## src/rtl/score_counter.sv

```systemverilog
// rtl/score_counter.sv - saturating two-digit BCD score counter with limit flag and muxed 7-segment drive
// Pulse inputs are edge-detected so one press is one event regardless of its width.
module score_counter #(
  parameter int MAX_SCORE  = 99,
  parameter int MUX_PERIOD = 5,
  parameter int LIMIT_TIME = 500
) (
  input  logic       clk_1khz,
  input  logic       rst_n_i,
  input  logic       count_up_i,
  input  logic       count_down_i,
  input  logic       clear_i,
  output logic [3:0] score_tens_o,
  output logic [3:0] score_ones_o,
  output logic [6:0] seg_o,
  output logic [1:0] digit_sel_o,
  output logic       limit_o
);

  localparam int LW = $clog2(LIMIT_TIME + 1);
  localparam int MW = (MUX_PERIOD > 1) ? $clog2(MUX_PERIOD) : 1;

  localparam logic [3:0]    MAX_TENS  = 4'(MAX_SCORE / 10);
  localparam logic [3:0]    MAX_ONES  = 4'(MAX_SCORE % 10);
  localparam logic [LW-1:0] LIMIT_LD  = LW'(LIMIT_TIME);
  localparam logic [MW-1:0] MUX_LAST  = MW'(MUX_PERIOD - 1);

  localparam logic [0:0] ST_ONES = 1'b0;
  localparam logic [0:0] ST_TENS = 1'b1;

  logic          r_up_q;
  logic          r_dn_q;
  logic [3:0]    r_tens;
  logic [3:0]    r_ones;
  logic          r_limit;
  logic [LW-1:0] r_limit_cnt;
  logic [0:0]    r_mux_state;
  logic [MW-1:0] r_mux_cnt;
  logic [1:0]    r_digit_sel;
  logic [6:0]    r_seg;

  logic          w_up_ev;
  logic          w_dn_ev;
  logic          w_at_max;
  logic          w_at_zero;
  logic [3:0]    w_tens_nxt;
  logic [3:0]    w_ones_nxt;
  logic          w_limit_start;
  logic          w_mux_switch;
  logic [0:0]    w_state_nxt;
  logic [3:0]    w_digit;
  logic [6:0]    w_seg_nxt;

  assign w_up_ev   = count_up_i & ~r_up_q;
  assign w_dn_ev   = count_down_i & ~r_dn_q;
  assign w_at_max  = (r_tens == MAX_TENS) && (r_ones == MAX_ONES);
  assign w_at_zero = (r_tens == 4'd0) && (r_ones == 4'd0);

  // Simultaneous up and down events cancel; clear beats everything.
  always_comb begin
    w_tens_nxt    = r_tens;
    w_ones_nxt    = r_ones;
    w_limit_start = 1'b0;
    if (clear_i) begin
      w_tens_nxt = 4'd0;
      w_ones_nxt = 4'd0;
    end else if (w_up_ev && !w_dn_ev) begin
      if (w_at_max) begin
        w_limit_start = 1'b1;
      end else if (r_ones == 4'd9) begin
        w_ones_nxt = 4'd0;
        w_tens_nxt = r_tens + 4'd1;
      end else begin
        w_ones_nxt = r_ones + 4'd1;
      end
    end else if (w_dn_ev && !w_up_ev) begin
      if (w_at_zero) begin
        w_limit_start = 1'b1;
      end else if (r_ones == 4'd0) begin
        w_ones_nxt = 4'd9;
        w_tens_nxt = r_tens - 4'd1;
      end else begin
        w_ones_nxt = r_ones - 4'd1;
      end
    end
  end

  always_ff @(posedge clk_1khz or negedge rst_n_i) begin
    if (!rst_n_i) begin
      r_up_q <= 1'b1;
      r_dn_q <= 1'b1;
      r_tens <= 4'd0;
      r_ones <= 4'd0;
    end else begin
      r_up_q <= count_up_i;
      r_dn_q <= count_down_i;
      r_tens <= w_tens_nxt;
      r_ones <= w_ones_nxt;
    end
  end

  // Flag drops on the edge where the counter reaches zero: LIMIT_TIME cycles high.
  always_ff @(posedge clk_1khz or negedge rst_n_i) begin
    if (!rst_n_i) begin
      r_limit     <= 1'b0;
      r_limit_cnt <= '0;
    end else if (w_limit_start) begin
      r_limit     <= 1'b1;
      r_limit_cnt <= LIMIT_LD;
    end else if (r_limit_cnt != '0) begin
      r_limit     <= (r_limit_cnt != LW'(1));
      r_limit_cnt <= r_limit_cnt - LW'(1);
    end else begin
      r_limit     <= 1'b0;
    end
  end

  assign w_mux_switch = (r_mux_cnt == MUX_LAST);
  assign w_state_nxt  = w_mux_switch ? ~r_mux_state : r_mux_state;
  assign w_digit      = (w_state_nxt == ST_TENS) ? r_tens : r_ones;

  always_comb begin
    w_seg_nxt = 7'h00;
    case (w_digit)
      4'd0:    w_seg_nxt = 7'h3F;
      4'd1:    w_seg_nxt = 7'h06;
      4'd2:    w_seg_nxt = 7'h5B;
      4'd3:    w_seg_nxt = 7'h4F;
      4'd4:    w_seg_nxt = 7'h66;
      4'd5:    w_seg_nxt = 7'h6D;
      4'd6:    w_seg_nxt = 7'h7D;
      4'd7:    w_seg_nxt = 7'h07;
      4'd8:    w_seg_nxt = 7'h7F;
      4'd9:    w_seg_nxt = 7'h6F;
      default: w_seg_nxt = 7'h00;
    endcase
    if ((w_state_nxt == ST_TENS) && (r_tens == 4'd0)) begin
      w_seg_nxt = 7'h00;
    end
  end

  // Select and segments are registered from the same next-state so they never skew.
  always_ff @(posedge clk_1khz or negedge rst_n_i) begin
    if (!rst_n_i) begin
      r_mux_state <= ST_ONES;
      r_mux_cnt   <= '0;
      r_digit_sel <= 2'b01;
      r_seg       <= 7'h3F;
    end else begin
      r_mux_state <= w_state_nxt;
      r_mux_cnt   <= w_mux_switch ? '0 : r_mux_cnt + MW'(1);
      r_digit_sel <= (w_state_nxt == ST_TENS) ? 2'b10 : 2'b01;
      r_seg       <= w_seg_nxt;
    end
  end

  assign score_tens_o = r_tens;
  assign score_ones_o = r_ones;
  assign seg_o        = r_seg;
  assign digit_sel_o  = r_digit_sel;
  assign limit_o      = r_limit;

endmodule

```

## config.mk

```make
export PLATFORM = asap7
export DESIGN_NAME = score_counter
export DESIGN_NICKNAME = d
export VERILOG_FILES = /design/src/rtl/score_counter.sv
export SDC_FILE = /design/constraint.sdc
export NUM_CORES = 1
export LEC_CHECK = 0
export ABC_AREA = 0
export BUFFER_PORTS_ARGS = -buffer_cell BUFx4_ASAP7_75t_R
export CORE_UTILIZATION = 50
export CORNER = TC
export DETAILED_ROUTE_END_ITERATION = 6
export GPL_TIMING_DRIVEN = 0
export PLACE_DENSITY_LB_ADDON = 0.08
export SKIP_LAST_GASP = 1
export SLEW_MARGIN = 40
export SYNTH_ARGS = -nofsm -noshare
export SYNTH_HDL_FRONTEND = slang
export SYNTH_SLANG_ARGS = --single-unit
```

## constraint.sdc

```tcl
# times in ps, capacitances in fF
create_clock -name clk_1khz -period 320 [get_ports clk_1khz]
set_input_delay 64 -clock clk_1khz [delete_from_list [all_inputs] [get_ports clk_1khz]]
set_output_delay 64 -clock clk_1khz [all_outputs]
set_load 1 [all_outputs]
```

==> key figures, run 1 <==
Setup path
  • Crit end category: flop
  • Crit Path Max Fanout: 10
  • Worst-path cell chain: INVx1, AND4x2, NOR2x2, BUFx12f, AND2x4, OA33x2, OA211x2
  • Largest delay share family, worst path: compound AO/OA/AOI/OAI gates
  • WS Path Type: reg -> reg
  • CP required: 366 ps
  • Worst EP arrival: 356 ps
  • WP buf/inv: 2
  • Max stage delay on crit path: 78 ps
  • Startpoint Class: flop
  • Crit-path slowest cell: DFFASRHQNx1

Route
  • M3 routed WL: 232 µm
  • M4 WL: 42 µm
  • DRC Markers: 0
  • Routed WL per cell: 1.46 µm
  • Via count: 2,031
  • Number of DRC markers in iteration 0: 18
  • Post-route ant nets: 0
  • Post-route M2 wirelength: 181 µm
  • Highest routed layer: M5
  • Final wirelength: 469 µm
  • DRT Pass-1 Iters: 3
  • Vias per cell: 6.33

Floorplan
  • Area of the core: 54.7 µm²
  • Die width: 9.55 µm
  • Die area: 91.2 µm²
  • Starting Density: 0.521
  • Row cnt: 27
  • Vert. Die Dim: 9.55 µm
  • Top Ports: 23

Placement
  • Routability cong.: 0.525
  • Post-DP HPWL: 347 µm
  • Port Buf Inserts: 22
  • Cells after DPL: 311

Logic synthesis
  • Yosys reg bits: 32
  • Ys flop type: DFFASRHQNx1
  • Yosys cell types: 37
  • Sequential-to-total area share from yosys stat: 0.425
  • Count leader, synth: DFFASRHQNx1
  • Syn_area_per_cell: 0.140 µm²
  • Post-Synthesis Cells: 204
  • Post-synth top cells: DFFASRHQNx1 (32), INVx1 (25), NAND2x1 (18)
  • Share of flip-flops with an asynchronous set or reset: 1.00
  • Top-area cell type share of the netlist area: 0.425
  • Top post-synthesis cells by area: DFFASRHQNx1 (43%), NAND2x1 (5.5%), OA21x2 (5.4%)
  • Synth Warn #: 1
  • Mapped Area: 28.5 µm²
  • Cell accounting for the most synthesized area: DFFASRHQNx1

STA
  • RSZ-0062 raised after global routing: false
  • Max frequency: 3220 MHz
  • Final Critical Period: 310 ps
  • Setup TNS: 0 ps
  • Final period util: 0.969
  • Setup violations, final: 0
  • Max Slew Vio Count: 0
  • Relative slew slack: 0.700
  • Clock Skew: 5.34 ps
  • Final Hold Vio Count: 0
  • Measured slew at the worst slew-check pin: 96.1 ps

Power and ir drop
  • Power Density: 15,200 nW/µm²
  • Leak pwr: 26.2 nW
  • Peak VDD IR: 2.68 mV

Status
  • Outcome: completed

Cells and area
  • Fillers: 304
  • Layout Nets: 272
  • N_diodes: 0
  • Share of cells above drive strength 1: 0.360
  • Fin cells: 321
  • Area grow syn2layout: 21.3%

Global routing
  • Largest net degree at the start of global routing: 33
  • First-pass GRT wire length: 812 µm
  • Number of global-route vias before repair: 1,824
  • Total global routing overflow: 0
  • Total GRT Usage: 0.0706

Clocking
  • Clock-pin slew on the worst setup and hold paths: 33 ps
  • H-tree levels: 2
  • Clk sinks: 32
  • Clk buf depth: 2
  • Clock Latency Late Sink: 52 ps
  • TritonCTS Buffers: 5
  • # hold bufs at CTS: 0
  • CTS tree: built
  • Root Driver: BUFx2

Flow run
  • Max Cap Viol: 0

Worst hold path
  • Min-delay worst type: in -> reg
## cells in the final DEF, fill, tap and decap left out, drive strengths merged
cell type  netlist  final
AND4             7      7
TIEHI            1     32
AND2            15     15
DFFASRHQN       32     32
AO32             2      2
MAJ              1      1
INV             29     31
OA33             2      2
NOR2             9      9
OR2              1      1
AOI21            3      3
AND3            12     12
NAND2           18     18
AO21            16     16
OA31             1      1
OA211            5      5
AND5             4      4
BUF              6     36
AO221            1      1
AOI22            1      1
OR4              3      3
XNOR2            3      3
OAI21            4      4
AO211            1      1
OA21            15     15
OR3              6      6
XOR2             5      5
FA               1      1
## metrics by stage
step / instance area [µm²] / total power (W) / utilization / hold WS [ps] / worst slack (ps)
2_1_floorplan: 29.9 / 0.000390 / - / 37.3 / 32.8
3_3_place_gp: 33.7 / 0.000452 / 0.616 / 57.2 / 15.9
3_5_place_dp: 33.7 / 0.000453 / 0.616 / 57.6 / 15.5
4_1_cts: 34.4 / 0.000527 / 0.629 / 14.9 / 7.88
5_1_grt: 34.6 / 0.000548 / 0.632 / 11.7 / 0.129
6_report: 34.6 / 0.000526 / 0.632 / 16.6 / 9.78
## layer usage
| metal | GRT usage | vias to the layer above |
|---|---|---|
| M5 | 0.0235 | 0 |
| M6 | 0 | 0 |
| M1 | - | 787 |
| M2 | 0.156 | 1130 |
| M3 | 0.137 | 100 |
| M7 | 0 | - |
| M4 | 0.0299 | 14 |
## sequential cells by signal, indices dropped and copies added (netlist names)
register      count
digit_sel_o       2
r_dn_q            1
seg_o             7
r_limit_cnt       9
r_mux_cnt         3
score_tens_o      4
r_up_q            1
limit_o           1
score_ones_o      4
## where the power goes
group,internal (W),switching (W)
sequential,0.000162,0.0000331
clock,0.0000317,0.0000432
combinational,0.000143,0.000114
total,0.000336,0.000190
## path summary, 6_finish.rpt
kind / startpoint / cells after the start / end / slack [ps]
max reg2reg: r_mux_cnt[2] / 7 / seg_o[3] / 10
max in group asynchronous: rst_n_i / 1 / digit_sel_o[0] / 246
min reg2reg: r_limit_cnt[7] / 1 / r_limit_cnt[7] / 55
min: count_up_i / 1 / r_up_q / 17
min in group asynchronous: rst_n_i / 1 / score_tens_o[2] / 19
max: r_mux_cnt[2] / 7 / seg_o[3] / 10
## cell type report
cell class | count | area [µm²] | area share
Buffer | 6 | 0.714 | 0.0206
Clock buffer | 6 | 0.569 | 0.0164
Clock inverter | 2 | 0.160 | 0.00464
Inverter | 29 | 1.36 | 0.0392
Multi-Input combinational cell | 136 | 14.3 | 0.413
Sequential cell | 32 | 12.1 | 0.351
Tap cell | 54 | 1.57 | 0.0455
Tie cell | 32 | 1.40 | 0.0405
Timing Repair Buffer | 24 | 2.42 | 0.0700
## kinds of logic after synthesis
family | count (synthesis) | share of synthesized area
DFF | 32 | 0.425
buffers and inverters | 35 | 0.0726
adders and majority gates | 2 | 0.0118
and+or+nand+nor | 75 | 0.246
AOI/OAI and AO/OA | 51 | 0.198
other | 1 | 0.00153
xor gates and xnor gates | 8 | 0.0450
## repair_timing
action / in CTS / in global routing
gates resized for setup: 0 / 0
setup buffers: 0 / 2
endpoints found under the setup margin: 0 / 2
(Power assumes the default switching activity.)
==> inputs of run 2 (changes only) <==
clock period = 310 ps   (was 320 ps; I/O delays follow)
==> run 2 against run 1 <==
  * Hold slack got worse by 1.8 ps
  * Power rose by 3.5%
  * Via count rose by 0.98%
  * Critical endpoint unchanged
  * Final area rose by 1.5%
  * Sequential share of layout area fell by 0.52 points
  * Count of clock-buffer cells in the layout did not move
  * Sequential power rose by 3%
  * Die area did not move
==> key figures, run 2 (synthesis gave the netlist of run 1 again) <==
Power and ir drop
  • Power Density: 15,500 nW/µm² (+1.9%)
  • Leak pwr: 27.3 nW (+4.0%)
  • Peak VDD IR: 2.76 mV (+3.2%)
  • Final Total Pwr: 0.000545 W (+3.5%)

Route
  • Number of DRC markers in iteration 0: 38 (+20)
  • Routed WL per cell: 1.47 µm (+0.47%)
  • Post-route ant nets: 0 (unchanged)
  • Final wirelength: 480 µm (+2.3%)
  • DRC Markers: 0 (unchanged)
  • Via count: 2,051 (+0.98%)
  • Vias per cell: 6.27 (-0.87%)
  • DRT Pass-1 Iters: 3 (unchanged)

STA
  • Clock Skew: 5.29 ps (-0.0555 ps)
  • Final Hold Vio Count: 0 (unchanged)
  • Relative slew slack: 0.741 (+0.0419)
  • Max frequency: 3290 MHz (+2.2%)
  • Final period util: 0.979 (+0.00973)
  • Max Slew Vio Count: 0 (unchanged)
  • Measured slew at the worst slew-check pin: 82.7 ps (-13.4 ps)
  • Final Critical Period: 304 ps (-6.68 ps)
  • Setup violations, final: 0 (unchanged)
  • Setup TNS: 0 ps (unchanged)

Worst hold path
  • Min-delay worst type: in -> reg
  • Hold path startpoint: count_up_i
  • Hold-critical path endpoint: r_up_q
  • Hold path cells: 1 (unchanged)

Clocking
  • TritonCTS Buffers: 5 (unchanged)
  • Clock Latency Late Sink: 53 ps (about the same)
  • Root Driver: BUFx2
  • H-tree levels: 2 (unchanged)
  • Clock-pin slew on the worst setup and hold paths: 32 ps (about the same)
  • Post-CTS resize count: 0 (unchanged)
  • Clk sinks: 32 (unchanged)
  • # hold bufs at CTS: 0 (unchanged)
  • Clk buf depth: 2 (unchanged)
  • CTS tree: built

Status
  • Outcome: completed

Floorplan
  • Area of the core: 54.7 µm² (unchanged)
  • Row cnt: 27 (unchanged)
  • Starting Density: 0.521 (unchanged)
  • Top Ports: 23 (unchanged)
  • Die area: 91.2 µm² (unchanged)
  • Die width: 9.55 µm (unchanged)
  • Vert. Die Dim: 9.55 µm (unchanged)

Setup path
  • Worst-path cell chain: INVx1, OA31x2, NOR2x2, BUFx12f, AND2x4, OA33x2, OA211x2
  • Crit end category: flop
  • Largest delay share family, worst path: compound AO/OA/AOI/OAI gates
  • R2R depth: 7 (unchanged)
  • Reg2reg end: seg_o[3]
  • Worst EP arrival: 350 ps (-6 ps)
  • Crit Path Max Fanout: 10 (unchanged)
  • CP required: 357 ps (-10 ps)
  • Max stage delay on crit path: 76 ps (about the same)
  • Reg-to-Reg Start: r_mux_cnt[0]
  • Worst R2R Setup Slack: 6 ps (-3 ps)
  • WP buf/inv: 2 (unchanged)
  • Crit-path slowest cell: DFFASRHQNx1
  • Startpoint Class: flop
  • WS Path Type: reg -> reg

Cells and area
  • Core Util, Final: 0.642 (+0.00959)
  • Most flops, register: r_limit_cnt
  • Fillers: 304 (unchanged)
  • Area grow syn2layout: 23.2%
  • Share of cells above drive strength 1: 0.374 (+0.0141)
  • Layout Nets: 278 (+2.2%)
  • Most frequent cells in the layout: DFFASRHQNx1 (32), TIEHIx1 (32), INVx1 (25), BUFx4 (22), NAND2x1 (18)
  • N_diodes: 0 (unchanged)
  • Fin area: 35.1 µm² (+1.5%)
  • Max reg flops: 9 (unchanged)
  • Fin cells: 327 (+1.9%)

Global routing
  • Total global routing overflow: 0 (unchanged)
  • Total GRT Usage: 0.0710 (+0.000406)
  • Number of global-route vias before repair: 1,834 (+0.55%)
  • First-pass GRT wire length: 817 µm (+0.62%)
  • Largest net degree at the start of global routing: 33 (unchanged)

Flow run
  • Max Cap Viol: 0 (unchanged)

Placement
  • Port Buf Inserts: 22 (unchanged)
  • Routability cong.: 0.525 (unchanged)
  • Cells after DPL: 311 (unchanged)
  • Post-DP HPWL: 347 µm (unchanged)
  • DP Area: 33.7 µm² (unchanged)
run 2: cell types whose count changed in the layout (fill, tap and decap cells not counted):
cell   before  now
BUFx3       5   11
run 2: power by group:
group	internal, W	total, W	switching (W)
logic	0.000148	0.000266	0.000118
clock network	0.0000327	0.0000773	0.0000446
registers	0.000167	0.000201	0.0000337
run 2: repair_timing:
action,CTS,global route
hold endpoints to repair,0,0
cloned,0,0
pin swaps,0,1
endpoints found under the setup margin,2,5
setup buffers,2,6
run 2: final cells by class:
| cell class | instances | area (µm²) | share of cell area |
|---|---|---|---|
| inverters | 29 | 1.36 | 0.0386 |
| well taps | 54 | 1.57 | 0.0448 |
| clock buffers | 6 | 0.569 | 0.0162 |
| repair buffers | 30 | 2.95 | 0.0839 |
| multi-input cells | 136 | 14.3 | 0.406 |
| plain buffers | 6 | 0.714 | 0.0203 |
| flip-flops and latches | 32 | 12.1 | 0.345 |
| clock inverters | 2 | 0.160 | 0.00457 |
| tie cells | 32 | 1.40 | 0.0399 |
run 2: worst reg2reg max path, stage delays in order, from the launching register on:
cell,delay (ps)
DFFASRHQNx1,76
INVx1,22
OA31x2,42
NOR2x2,22
BUFx12f,24
AND2x4,22
OA33x2,47
OA211x2,44
run 2: how the worst max path moves through the flow:
stage	slack [ps]	end	depth (start not counted)	start
final	6	seg_o[3]	7	r_mux_cnt[0]
after global routing	-2	seg_o[3]	7	r_mux_cnt[0]
after CTS	0.3	seg_o[3]	7	r_mux_cnt[2]
after detailed placement	5	score_tens_o[2]	6	score_ones_o[2]
after global placement	6	score_tens_o[2]	6	score_ones_o[2]
after floorplan	23	seg_o[3]	7	r_mux_cnt[2]
run 2: layer usage:
layer / GRT usage / wire length (µm)
M7: 0 / 0
M3: 0.138 / 238
M5: 0.0235 / 13
M6: 0 / 0
M2: 0.157 / 184
M4: 0.0299 / 44
run 2: per-stage QoR:
step                setup WS (ps)  hold WS, ps
floorplan                    22.8         35.3
global placement             5.91         57.2
detailed placement           5.45         57.6
CTS                         0.252         12.9
global route                -2.42         9.68
finish                       6.46         14.8
==> inputs of run 3 (changes only) <==
ABC_AREA = 1   (was 0)
==> run 3 against run 2 <==
  * Count of clock-buffer cells in the layout up 1
  * Critical endpoint is now score_ones_o[1]
  * Clock power down 0.8%
  * Largest cell class unchanged
  * Hold slack worse by 0.81 ps
  * Non-clock buffer count unchanged
  * Largest power group unchanged
  * Synthesized cell count up 10%
  * Maximum frequency up 2.5%
  * Sequential share of layout area down 3.0 points
  * Via count down 2.4%
  * Global-route usage down 0.51 points
  * Worst setup slack better by 7.3 ps
  * Highest routed layer unchanged
  * Flip-flop and latch count unchanged
  * Routed wire length down 0.42%
==> key figures, run 3 <==
Status
  • Outcome: completed

Power and ir drop
  • Psw: 0.000254 W (+29%)
  • Power Density: 16,500 nW/µm² (+6.3%)
  • Sw Share: 0.401 (+0.0400)
  • Pint: 0.000380 W (+9.0%)
  • Leak pwr: 28.5 nW (+4.6%)
  • Sequential share of power: 0.325 (-0.044)
  • Clock network fraction of design power: 0.121 (-0.021)
  • Peak VDD IR: 2.79 mV (+0.95%)
  • Combinational share of power: 0.554 (+0.065)

Cells and area
  • Fin cells: 353 (+8.0%)
  • Fillers: 363 (+19%)
  • N_diodes: 0 (unchanged)
  • Area of the multi-input gates: 17.4 µm² (+22%)
  • Area grow syn2layout: 22.7%
  • Reg area: 12.1 µm² (unchanged)
  • Max reg flops: 9 (unchanged)
  • Most frequent cells in the layout: DFFASRHQNx1 (32), TIEHIx1 (32), OAI21x1 (31), NAND2x1 (29), INVx1 (25)
  • Layout Nets: 300 (+7.9%)
  • Share of cells above drive strength 1: 0.308 (-0.0652)
  • Most flops, register: r_limit_cnt

Floorplan
  • Starting Density: 0.507 (-0.0138)
  • Vert. Die Dim: 9.91 µm (+3.8%)
  • Area of the core: 61.7 µm² (+13%)
  • Top Ports: 23 (unchanged)
  • Row cnt: 29 (+7.4%)
  • Die width: 9.91 µm (+3.8%)
  • Die area: 98.3 µm² (+7.7%)

Logic synthesis
  • Cell accounting for the most synthesized area: DFFASRHQNx1
  • Ys flop type: DFFASRHQNx1
  • Share of flip-flops with an asynchronous set or reset: 1.00 (unchanged)
  • Post-Synthesis Cells: 225 (+10%)
  • Sequential-to-total area share from yosys stat: 0.387 (-0.0380)
  • Post-synth top cells: DFFASRHQNx1 (32), OAI21x1 (31), NAND2x1 (30)
  • Synth Warn #: 1 (unchanged)
  • Syn_area_per_cell: 0.139 µm² (-0.43%)
  • Mapped Area: 31.3 µm² (+9.8%)
  • Yosys reg bits: 32 (unchanged)
  • Count leader, synth: DFFASRHQNx1
  • Yosys cell types: 32 (-14%)
  • Top post-synthesis cells by area: DFFASRHQNx1 (39%), OAI21x1 (12%), NAND2x1 (8.4%)
  • Top-area cell type share of the netlist area: 0.387 (-0.0380)

Route
  • M4 WL: 30 µm (-32%)
  • Final wirelength: 478 µm (-0.42%)
  • Routed WL per cell: 1.35 µm (-7.8%)
  • DRT Pass-1 Iters: 2 (-1)
  • DRC Markers: 0 (unchanged)
  • Via count: 2,001 (-2.4%)
  • Number of DRC markers in iteration 0: 23 (-39%)
  • Post-route ant nets: 0 (unchanged)
  • Vias per cell: 5.67 (-9.6%)
  • Post-route M2 wirelength: 190 µm (+3.3%)
  • M3 routed WL: 244 µm (+2.5%)

Global routing
  • First-pass GRT wire length: 844 µm (+3.3%)
  • Largest net degree at the start of global routing: 33 (unchanged)
  • Number of global-route vias before repair: 1,919 (+4.6%)
  • Total GRT Usage: 0.0660 (-0.00509)
  • Total global routing overflow: 0 (unchanged)

STA
  • Final period util: 0.956 (-0.0235)
  • Measured slew at the worst slew-check pin: 92.2 ps (+9.43 ps)
  • Clock Skew: 5.66 ps (+0.375 ps)
  • Final WS setup: 13.7 ps (+7.28 ps)
  • Final Critical Period: 296 ps (-7.28 ps)
  • Setup violations, final: 0 (unchanged)
  • RSZ-0062 raised after global routing: false
  • Relative slew slack: 0.712 (-0.0295)
  • Final hold slack: 14.0 ps (-0.808 ps)
  • Max frequency: 3380 MHz (+2.5%)
  • Max Slew Vio Count: 0 (unchanged)
  • Final Hold Vio Count: 0 (unchanged)

Clocking
  • # hold bufs at CTS: 0 (unchanged)
  • Clock-pin slew on the worst setup and hold paths: 32 ps (about the same)
  • TritonCTS Buffers: 5 (unchanged)
  • Root Driver: BUFx2
  • Clk sinks: 32 (unchanged)
  • Clock Latency Late Sink: 52 ps (about the same)
  • H-tree levels: 2 (unchanged)
  • Clk buf depth: 2 (unchanged)
  • CTS tree: built

Setup path
  • Reg-to-Reg Start: score_ones_o[2]
  • Worst R2R Setup Slack: 14 ps (+7 ps)
  • Crit-path slowest cell: DFFASRHQNx1
  • Crit path depth: 8 (+1)
  • Max stage delay on crit path: 85 ps (+9 ps)
  • Startpoint Class: flop
  • Reg2reg end: score_ones_o[1]
  • CP required: 349 ps (-8 ps)
  • R2R depth: 8 (+1)
  • WS Path Type: reg -> reg
  • WP buf/inv: 1 (-1)
  • Largest delay share family, worst path: simple AND/OR/NAND/NOR gates
  • Worst EP arrival: 335 ps (-15 ps)
  • Dominant cell type by count on the critical path: NAND2x1
  • Crit Path Max Fanout: 10 (unchanged)
  • Crit end category: flop
  • Worst-path cell chain: AND2x2, NAND2x1, NOR2x2, AOI21x1, OAI21x1, BUFx2, NAND2x1, OA21x2

Placement
  • Port Buf Inserts: 22 (unchanged)
  • Post-DP HPWL: 372 µm (+7.2%)
  • Cells after DPL: 336 (+8.0%)
  • Pre-CTS setup slack: -1.64 ps (-7.10 ps)
  • Routability cong.: 0.530 (+0.95%)

Flow run
  • Max Cap Viol: 0 (unchanged)

Worst hold path
  • Hold path cells: 1 (unchanged)
  • Min-delay worst type: in -> reg
  • Hold-critical path endpoint: r_up_q
  • Hold path startpoint: count_up_i
-- run 3: cell count changes after synthesis, sizes merged, moves of 4 or more --
cell / delta
OAI21: +27
NAND2: +14
NOR2: +13
AOI21: +12
AND3: -10
AO21: -10
OA21: -9
AND2: -5
OA211: -5
XOR2: +5
AND4: -4
AND5: -4
-- run 3: logic make-up after synthesis --
kind of cell             Yosys count  share of synthesized area
AND/OR/NAND/NOR                   80                      0.248
AO/OA/AOI/OAI                     63                      0.233
XOR/XNOR                          12                     0.0615
buffers and inverters             36                     0.0624
adder cells (fa/ha/maj)            1                    0.00652
other                              1                    0.00140
flip-flops                        32                      0.387
-- run 3: how the worst max path moves through the flow --
stage                         start              end  slack [ps]
floorplan              r_mux_cnt[0]         seg_o[3]          18
global placement       r_mux_cnt[0]         seg_o[1]        -0.7
detailed placement     r_mux_cnt[0]         seg_o[1]          -2
CTS                 score_ones_o[2]   r_limit_cnt[4]         0.2
global route        score_ones_o[2]  score_ones_o[1]           3
finish              score_ones_o[2]  score_ones_o[1]          14
-- run 3: what timing repair did --
item,CTS,global route
resized for setup,2,0
setup buffers,0,9
endpoints found under the hold margin,0,0
endpoints found under the setup margin,5,12
pin swaps,1,2
-- run 3: per-stage QoR --
step	util	area (µm²)	TNS [ps]	total power (W)
floorplan	-	32.7	0	0.000485
global placement	0.593	36.6	-1.52	0.000552
detailed placement	0.593	36.6	-4.60	0.000555
CTS	0.608	37.5	0	0.000630
global route	0.622	38.4	0	0.000663
finish	0.622	38.4	0	0.000634
-- run 3: per-layer routing --
layer	vias to the layer above	share of wire	GRT usage
M1	822	-	-
M7	-	0	0
M4	14	0.063	0.0219
M5	0	0.025	0.0211
M6	0	0	0
M2	1099	0.40	0.144
M3	66	0.51	0.135
-- run 3: worst register-to-register path: cells and delay by family (launching register included) --
kind	cells	stage delay, ps
buffers and inverters	1	41
flip-flops	1	85
AO/OA/AOI/OAI	3	55
AND/OR/NAND/NOR	4	102
-- run 3: cell type report --
| class | instances | share of cell area |
|---|---|---|
| Buffer | 5 | 0.0114 |
| Clock buffer | 7 | 0.0167 |
| Clock inverter | 1 | 0.00190 |
| Inverter | 31 | 0.0395 |
| Multi-Input combinational cell | 156 | 0.452 |
| Sequential cell | 32 | 0.316 |
| Tap cell | 58 | 0.0440 |
| Tie cell | 32 | 0.0364 |
| Timing Repair Buffer | 31 | 0.0820 |
-- run 3: power groups by stage --
stage          combinational [W]  clock (W)  sequential [W]
5_1_grt                 0.000372  0.0000813        0.000210
3_3_place_gp            0.000341          0        0.000211
3_5_place_dp            0.000343          0        0.000212
4_1_cts                 0.000344  0.0000781        0.000208
2_1_floorplan           0.000277          0        0.000208
6_report                0.000351  0.0000767        0.000206
